===== src/rtl/sr_pkg.sv =====
// Shared state encoding and default sizing for the SR storage-array write sequencer.
package sr_pkg;
   localparam int N_CELLS_DEF   = 8;
   localparam int PULSE_CYC_DEF = 2;
   localparam int CLR_CYC_DEF   = 3;

   typedef enum logic [2:0] {
      IDLE,
      SETUP,
      PULSE,
      HOLD,
      CLEAR,
      FIN
   } sr_state_e;

   function automatic int max_int(input int a, input int b);
      return (a > b) ? a : b;
   endfunction
endpackage


===== src/rtl/sr_strobe_dec.sv =====
// One-hot set/reset strobe decode; an address outside the array selects no cell.
module sr_strobe_dec #(
   parameter int N_CELLS = 8,
   parameter int ADDR_W  = 4
) (
   input  logic                en_i,
   input  logic [ADDR_W-1:0]   addr_i,
   input  logic                data_i,
   output logic [N_CELLS-1:0]  s_o,
   output logic [N_CELLS-1:0]  r_o
);
   always_comb begin
      s_o = '0;
      r_o = '0;
      for (int i = 0; i < N_CELLS; i++) begin
         if (en_i && (addr_i == ADDR_W'(i))) begin
            s_o[i] = data_i;
            r_o[i] = ~data_i;
         end
      end
   end
endmodule


===== src/rtl/sr_write_seq.sv =====
// Write/clear sequencer for an array of SR storage cells, with a shadow copy of the array.
//
//   state | meaning
//   IDLE  | ready; waits for clr (priority) or req; forces a clear after reset
//   SETUP | one quiet cycle before the strobe
//   PULSE | set or reset strobe on the captured cell for PULSE_CYC cycles
//   HOLD  | one quiet cycle; shadow already holds the new bit
//   CLEAR | is0 asserted for CLR_CYC cycles; shadow zeroed on exit
//   FIN   | done pulse, back to IDLE
module sr_write_seq
   import sr_pkg::*;
#(
   parameter int N_CELLS   = N_CELLS_DEF,
   parameter int PULSE_CYC = PULSE_CYC_DEF,
   parameter int CLR_CYC   = CLR_CYC_DEF,
   // One extra bit so that addresses beyond the array can be presented and ignored.
   parameter int ADDR_W    = $clog2(N_CELLS) + 1
) (
   input  logic                clk,
   input  logic                rst_n,
   input  logic                req,
   input  logic [ADDR_W-1:0]   addr,
   input  logic                data,
   input  logic                clr,
   output logic                ready,
   output logic [N_CELLS-1:0]  s_bus,
   output logic [N_CELLS-1:0]  r_bus,
   output logic                is0,
   output logic                done,
   output logic [N_CELLS-1:0]  shadow
);
   localparam int CNT_W = $clog2(max_int(PULSE_CYC, CLR_CYC) + 1);

   sr_state_e            state_q, state_d;
   logic [CNT_W-1:0]     cnt_q, cnt_d;
   logic [ADDR_W-1:0]    addr_q, addr_d;
   logic                 data_q, data_d;
   logic                 init_q, init_d;
   logic [N_CELLS-1:0]   shadow_q, shadow_d;
   logic                 ready_q, is0_q, done_q;
   logic [N_CELLS-1:0]   s_q, r_q, s_d, r_d;

   always_comb begin
      state_d  = state_q;
      cnt_d    = cnt_q;
      addr_d   = addr_q;
      data_d   = data_q;
      init_d   = init_q;
      shadow_d = shadow_q;
      case (state_q)
         IDLE: begin
            if (init_q || (ready_q && clr)) begin
               state_d = CLEAR;
               cnt_d   = CNT_W'(CLR_CYC - 1);
               init_d  = 1'b0;
            end else if (ready_q && req) begin
               state_d = SETUP;
               addr_d  = addr;
               data_d  = data;
            end
         end
         SETUP: begin
            state_d = PULSE;
            cnt_d   = CNT_W'(PULSE_CYC - 1);
         end
         PULSE: begin
            if (cnt_q == '0) begin
               state_d = HOLD;
               for (int i = 0; i < N_CELLS; i++) begin
                  if (addr_q == ADDR_W'(i)) shadow_d[i] = data_q;
               end
            end else begin
               cnt_d = cnt_q - 1'b1;
            end
         end
         HOLD: state_d = FIN;
         CLEAR: begin
            if (cnt_q == '0) begin
               state_d  = FIN;
               shadow_d = '0;
            end else begin
               cnt_d = cnt_q - 1'b1;
            end
         end
         FIN:     state_d = IDLE;
         default: state_d = IDLE;
      endcase
   end

   // Strobes are decoded from next-state values so every output leaves a flop.
   sr_strobe_dec #(
      .N_CELLS (N_CELLS),
      .ADDR_W  (ADDR_W)
   ) u_dec (
      .en_i   (state_d == PULSE),
      .addr_i (addr_d),
      .data_i (data_d),
      .s_o    (s_d),
      .r_o    (r_d)
   );

   always_ff @(posedge clk or negedge rst_n) begin
      if (!rst_n) begin
         state_q  <= IDLE;
         cnt_q    <= '0;
         addr_q   <= '0;
         data_q   <= 1'b0;
         init_q   <= 1'b1;
         shadow_q <= '0;
         ready_q  <= 1'b0;
         is0_q    <= 1'b1;
         done_q   <= 1'b0;
         s_q      <= '0;
         r_q      <= '0;
      end else begin
         state_q  <= state_d;
         cnt_q    <= cnt_d;
         addr_q   <= addr_d;
         data_q   <= data_d;
         init_q   <= init_d;
         shadow_q <= shadow_d;
         ready_q  <= (state_d == IDLE) && !init_d;
         is0_q    <= (state_d == CLEAR);
         done_q   <= (state_d == FIN);
         s_q      <= s_d;
         r_q      <= r_d;
      end
   end

   assign ready  = ready_q;
   assign s_bus  = s_q;
   assign r_bus  = r_q;
   assign is0    = is0_q;
   assign done   = done_q;
   assign shadow = shadow_q;
endmodule


===== config.mk =====
export PLATFORM = ihp-sg13g2
export DESIGN_NAME = sr_write_seq
export DESIGN_NICKNAME = d
export VERILOG_FILES = /design/src/rtl/sr_pkg.sv /design/src/rtl/sr_strobe_dec.sv /design/src/rtl/sr_write_seq.sv
export SDC_FILE = /design/constraint.sdc
export NUM_CORES = 1
export LEC_CHECK = 0
export BUFFER_PORTS_ARGS = -buffer_cell sg13g2_buf_4
export CAP_MARGIN = 30
export CORE_ASPECT_RATIO = 1.75
export CORE_MARGIN = 35
export CORE_UTILIZATION = 45
export CTS_BUF_LIST = sg13g2_buf_8
export CTS_CLUSTER_DIAMETER = 30
export DETAILED_ROUTE_END_ITERATION = 7
export HOLD_SLACK_MARGIN = 0.05
export PLACE_DENSITY = 0.74
export SETUP_SLACK_MARGIN = 0.05
export SLEW_MARGIN = 20
export SYNTH_ARGS = -nofsm -noshare
export SYNTH_HDL_FRONTEND = slang
export SYNTH_SLANG_ARGS = --single-unit
export TNS_END_PERCENT = 20

===== constraint.sdc =====
create_clock -name clk -period 1.6 [get_ports clk]
set_clock_uncertainty 0.1 [all_clocks]
set_input_delay 0.08 -clock clk [delete_from_list [all_inputs] [get_ports clk]]
set_output_delay 0.08 -clock clk [all_outputs]
set_load 0.03 [all_outputs]

; ---- Yosys cells after proc, flatten, opt, wreduce, memory -nomap -nowiden
; Index checks and enable logic that the tools add are counted.
; Widths: inputs -> output; s select.
[classes]
add_sub_neg = 1
mul = 0
div = 0
n_lt_le_gt_ge = 0
n_eq_ne = 33
shift = 0
n_mux = 43
n_bitwise = 1
reduce_logical = 30
[ops]
columns = cell, count
row1 = $eq 4x3->1 const B, 8
row2 = $reduce_and 4->1, 8
row3 = $mux 1, 29
row4 = $ne 2x2->1 const B, 12
row5 = $eq 4x2->1 const B, 4
row6 = $mux 8, 2
row7 = $pmux 8 s2, 1
row8 = $pmux 3 s5, 1
row9 = $mux 3, 4
row10 = $mux 4, 3
row11 = $logic_and 1x1->1, 11
row12 = $eq 3x2->1 const B, 3
row13 = $eq 3x3->1 const B, 3
row14 = $eq 4x1->1 const B, 2
row15 = $logic_not 4->1, 2
row16 = $logic_not 3->1, 2
row17 = $pmux 2 s3, 1
row18 = $mux 2, 2
row19 = $eq 3x1->1 const B, 1
row20 = $reduce_and 3->1, 1
row21 = $reduce_bool 3->1, 1
row22 = $logic_not 2->1, 1
row23 = $reduce_bool 2->1, 1
row24 = $reduce_or 2->1, 1
row25 = 4 further kinds, 4
[totals]
regBits = 38
latchBits = 0
ramBits = 0
romBits = 0
out_inout_bits = 27
mem_count = 0

; ---- Logic depth before layout (Yosys ltp)
[depth]
depth_word = 7
ltp_mapped = 7
depth_no_buf = 4

; ---- Modules after synthesis
; A second synthesis with hierarchy kept.
[hier_totals]
cells_unflattened = 140
area_unflattened_um2 = 3015.5
[modules_own_cells]
columns = mod, instances, cells_each, area_each_um2
row1 = sr_write_seq, 1, 116, 2730.7
row2 = sr_strobe_dec, 1, 24, 284.9

; ---- Worst setup path before layout
; OpenSTA, ideal clock, no wires.
[synth_path]
kind = register -> register
startpoint = register ready_q (netlist: ready)
endpoint = register s_q[3] (netlist: s_bus[3])
setup_time_ns = 0.141
arrival_ns = 0.971
slack_ns = 0.388
path_stages_with_launch = 6
path_buffers = 1
synth_period_minus_slack_ns = 1.212
path_cell_list = dfrbpq_1 nor2b_1 and4_1 buf_8 mux2_2 nor4_1
[synth_via]
elab_chain_len = 7
word_cells_on_any_way = 16
[synth_rtl]
columns = item, line_no
row1 = "start, declared", sr_write_seq.sv:40  ; logic ready_q, is0_q, done_q;
row2 = "start signal, assigned", sr_write_seq.sv:122  ; ready_q <= (state_d == IDLE) && !init_d;
row3 = $logic_and 1x1->1 (on tied branches), "sr_write_seq.sv:56, sr_write_seq.sv:52"
row4 = "$mux 3, or another cell as far along", sr_write_seq.sv:56  ; end else if (ready_q && req) begin
row5 = $mux 3 / $mux 4 (equally long branches), sr_write_seq.sv:52  ; if (init_q || (ready_q && clr)) begin
row6 = $pmux 3 s5 / $mux 4 (equally long branches), sr_write_seq.sv:50  ; case (state_q)
row7 = $eq 3x2->1 / $eq 4x2->1 (equally long branches), "sr_write_seq.sv:95, sr_strobe_dec.sv:16"
row8 = $logic_and 1x1->1, sr_strobe_dec.sv:16  ; if (en_i && (addr_i == ADDR_W'(i))) begin
row9 = $mux 1 *, sr_strobe_dec.sv:16
row10 = via s_d[3], sr_write_seq.sv:41  ; logic [N_CELLS-1:0] s_q, r_q, s_d, r_d;
row11 = "end signal, assigned", sr_write_seq.sv:113  ; s_q <= '0;
row12 = "end signal, assigned", sr_write_seq.sv:125  ; s_q <= s_d;
row13 = "end, declared", sr_write_seq.sv:41
; The timed path passes the listed nets; every way through them passes the cells marked *.
; A chain may end at the register's enable or synchronous reset.

; ---- Final worst setup path
[layout_path]
startpoint = register state_q[2]
endpoint = register r_q[4] (netlist: r_bus[4])
[layout_via]
elab_chain_len = 6
word_cells_on_any_way = 17
[layout_rtl]
columns = item, line_no
row1 = "start, declared", sr_write_seq.sv:34  ; sr_state_e state_q, state_d;
row2 = "start signal, assigned", sr_write_seq.sv:116  ; state_q <= state_d;
row3 = $mux 3, sr_write_seq.sv:56
row4 = $mux 3, sr_write_seq.sv:52
row5 = $pmux 3 s5, sr_write_seq.sv:50
row6 = $eq 3x2->1, sr_write_seq.sv:95  ; .en_i (state_d == PULSE),
row7 = $logic_and 1x1->1, sr_strobe_dec.sv:16
row8 = $mux 1 *, sr_strobe_dec.sv:16
row9 = via r_d[4], sr_write_seq.sv:41
row10 = "end signal, assigned", sr_write_seq.sv:126  ; r_q <= r_d;
row11 = "end, declared", sr_write_seq.sv:41
; Marked as above.

==> metrics.cfg <==
[clocking]
cts-buffers-inserted=9
max-clock-path-buffers=2
clkTransAtPathRegs_ns=0.03
cts_resized=0
cts_tree=done
htreeDepth=3
cts.sinks=38
clk_latency_ns=0.17
postCtsHoldBufs=6
cts_root_buf=buf_8
cts_setup_buffers=0

[sta]
period_needed_ns=1.37
period_share_pct=85.6
worstMarginPinSlew_ns=0.313
fmax_mhz=730
tns_ns=0
final-hold-violation-count=0
drv_fanout=0
relSlewSlack_pct=87.5
setup_viol=0
finalMaxSlewViolations=0
grt_setup_unrepaired=no

[hold_path]
hold_path_class=in -> reg
min_from=req

[global_route]
grt-ovfl-total=0
grt_use_total_pct=3.78
grt_pass1_vias=1555
grt_max_degree=9
grt_pass1_wl_um=10600
antenna_found_initial=0

[placement]
place_inst=238
dp_hpwl_um=5360
io_buffers=35
placed_cell_area_um2=3960
gp_congestion=0.495

[flow_run]
drv_cap=0

[synth]
synth_nets=207
yosysWarnings=1
synth_area_per_cell_um2=17.8
ys_ff_latch=38
synth_cell_types=35
ys_seq_area_share_pct=52.8
netlist_area_um2=3530
synthCells=198
synthFlopType=dfrbpq_1

[drt]
via_per_inst=6.25
drt-pass1-iter-count=4
vias=1593
drt-total-wl_um=6910
drt_iter0_markers=123
drc_errors=0
wire_per_inst_um=27.1
postRouteAntennaNets=0

[pwr]
power.total_mw=3.69
power_leakage_nw=228
vdd_drop_max_mv=12.1
power_density_nw_per_um2=861

[worst_setup_path]
crit_type=reg -> reg
crit_path_end_kind=register
slowest_stage=and4_1
cpPeakStageDelay_ns=0.29
cp_max_fo=8
crit_required_ns=1.54
path_buf_inv=1
crit_start=state_q[2]
timing.rr.start=state_q[2]
crit_path_cell_trace=nor3_2, and4_1, buf_1, nand4_1, a21oi_1
crit_arrival_ns=1.31
critPathTopFamily=simple AND/OR/NAND/NOR gates
cp-start-kind=register

[floorplan]
start_util_pct=46.6
dieArea_um2=25600
core_um2=7570
tapCellCount=0
io_pins=36
fp.dieW_um=137
rows=30
die_h_um=187

[cells_and_area]
regArea_um2=1860
n_antenna_cell=0
final_common_cell=dfrbpq_1
final_cells=255
drive_gt1_share_pct=20.8
fin_area_um2=4290
final_cell_mix=38 x dfrbpq_1, 35 x buf_4, 20 x a21oi_1
multiInputGateArea_um2=1430
area_delta_synth_final_pct=21.4
layout.nets=264
fill_cells=438

[status]
run_status=complete, no violations

==> where the power goes <==
group | internal, mW | total [mW] | switching (mW)
logic | 0.540 | 1.23 | 0.693
clock network | 0.416 | 0.653 | 0.237
registers | 1.66 | 1.80 | 0.143
total | 2.62 | 3.69 | 1.07
==> Yosys cell counts, types with 3 or more instances <==
cell	instances	area, um2
a21oi_1	20	181
and2_1	4	36.3
buf_2	5	45.4
dfrbpq_1	38	1860
inv_1	9	49.0
mux2_1	9	163
mux2_2	3	59.9
nand2_1	18	131
nand2b_1	7	63.5
nand3_1	12	109
nand4_1	12	131
nor2_1	9	65.3
nor2b_1	4	36.3
nor3_1	5	45.4
nor4_1	3	32.7
o21ai_1	16	145
or2_1	4	36.3
==> stage by stage <==
stage                     util, %  hold WS (ns)  setup WS (ns)
after floorplan                 -        0.0755          0.388
after global placement       52.4         0.148          0.331
after detailed placement     52.4         0.157          0.248
after CTS                    56.6         0.119          0.249
after global routing         56.6         0.122          0.126
final                        56.6         0.130          0.230
==> path summary, 6_finish.rpt <==
kind                       slack, ns    endpoint  depth (start not counted)
max                             0.23    r_bus[4]                          5
min                             0.13  state_q[0]                          4
max reg2reg                     0.23    r_bus[4]                          5
min reg2reg                     0.22   shadow[6]                          1
max in group asynchronous       0.68    cnt_q[1]                          3
min in group asynchronous       0.41   addr_q[2]                          2
==> logic make-up (layout without fill, tap and decap cells) <==
logic type	Yosys count	after routing	synth area share (%)
AOI/OAI and AO/OA	38	38	9.97
and+or+nand+nor	89	89	23.8
buffers and inverters	20	77	6.74
xor gates and xnor gates	1	1	0.411
muxes	12	12	6.32
DFF	38	38	52.8
==> routing by layer <==
| layer | GRT usage [%] | routed length, um | up-vias |
|---|---|---|---|
| Metal1 | - | - | 845 |
| Metal2 | 11.3 | 4320 | 712 |
| Metal3 | 4.74 | 2430 | 36 |
| Metal4 | 0 | 163 | 0 |
| Metal5 | 0 | 0 | - |
==> cell type report <==
| class | count | share of cell area (%) |
|---|---|---|
| clock buffer | 9 | 4.95 |
| clock inverter | 2 | 0.254 |
| inverter | 9 | 1.14 |
| multi-input combinational | 140 | 33.4 |
| sequential | 38 | 43.4 |
| timing repair buffer | 57 | 16.9 |
==> sequential cells by signal, summed over array words and instances (netlist names) <==
signal	count
init_q	1
shadow	8
data_q	1
is0	1
r_bus	8
done	1
s_bus	8
ready	1
state_q	3
addr_q	4
cnt_q	2
==> worst register-to-register path, stage delays in order (launching register included) <==
cell	delay, ns
dfrbpq_1	0.24
nor3_2	0.17
and4_1	0.29
buf_1	0.20
nand4_1	0.14
a21oi_1	0.09
Power figures use the tool's default switching activity.
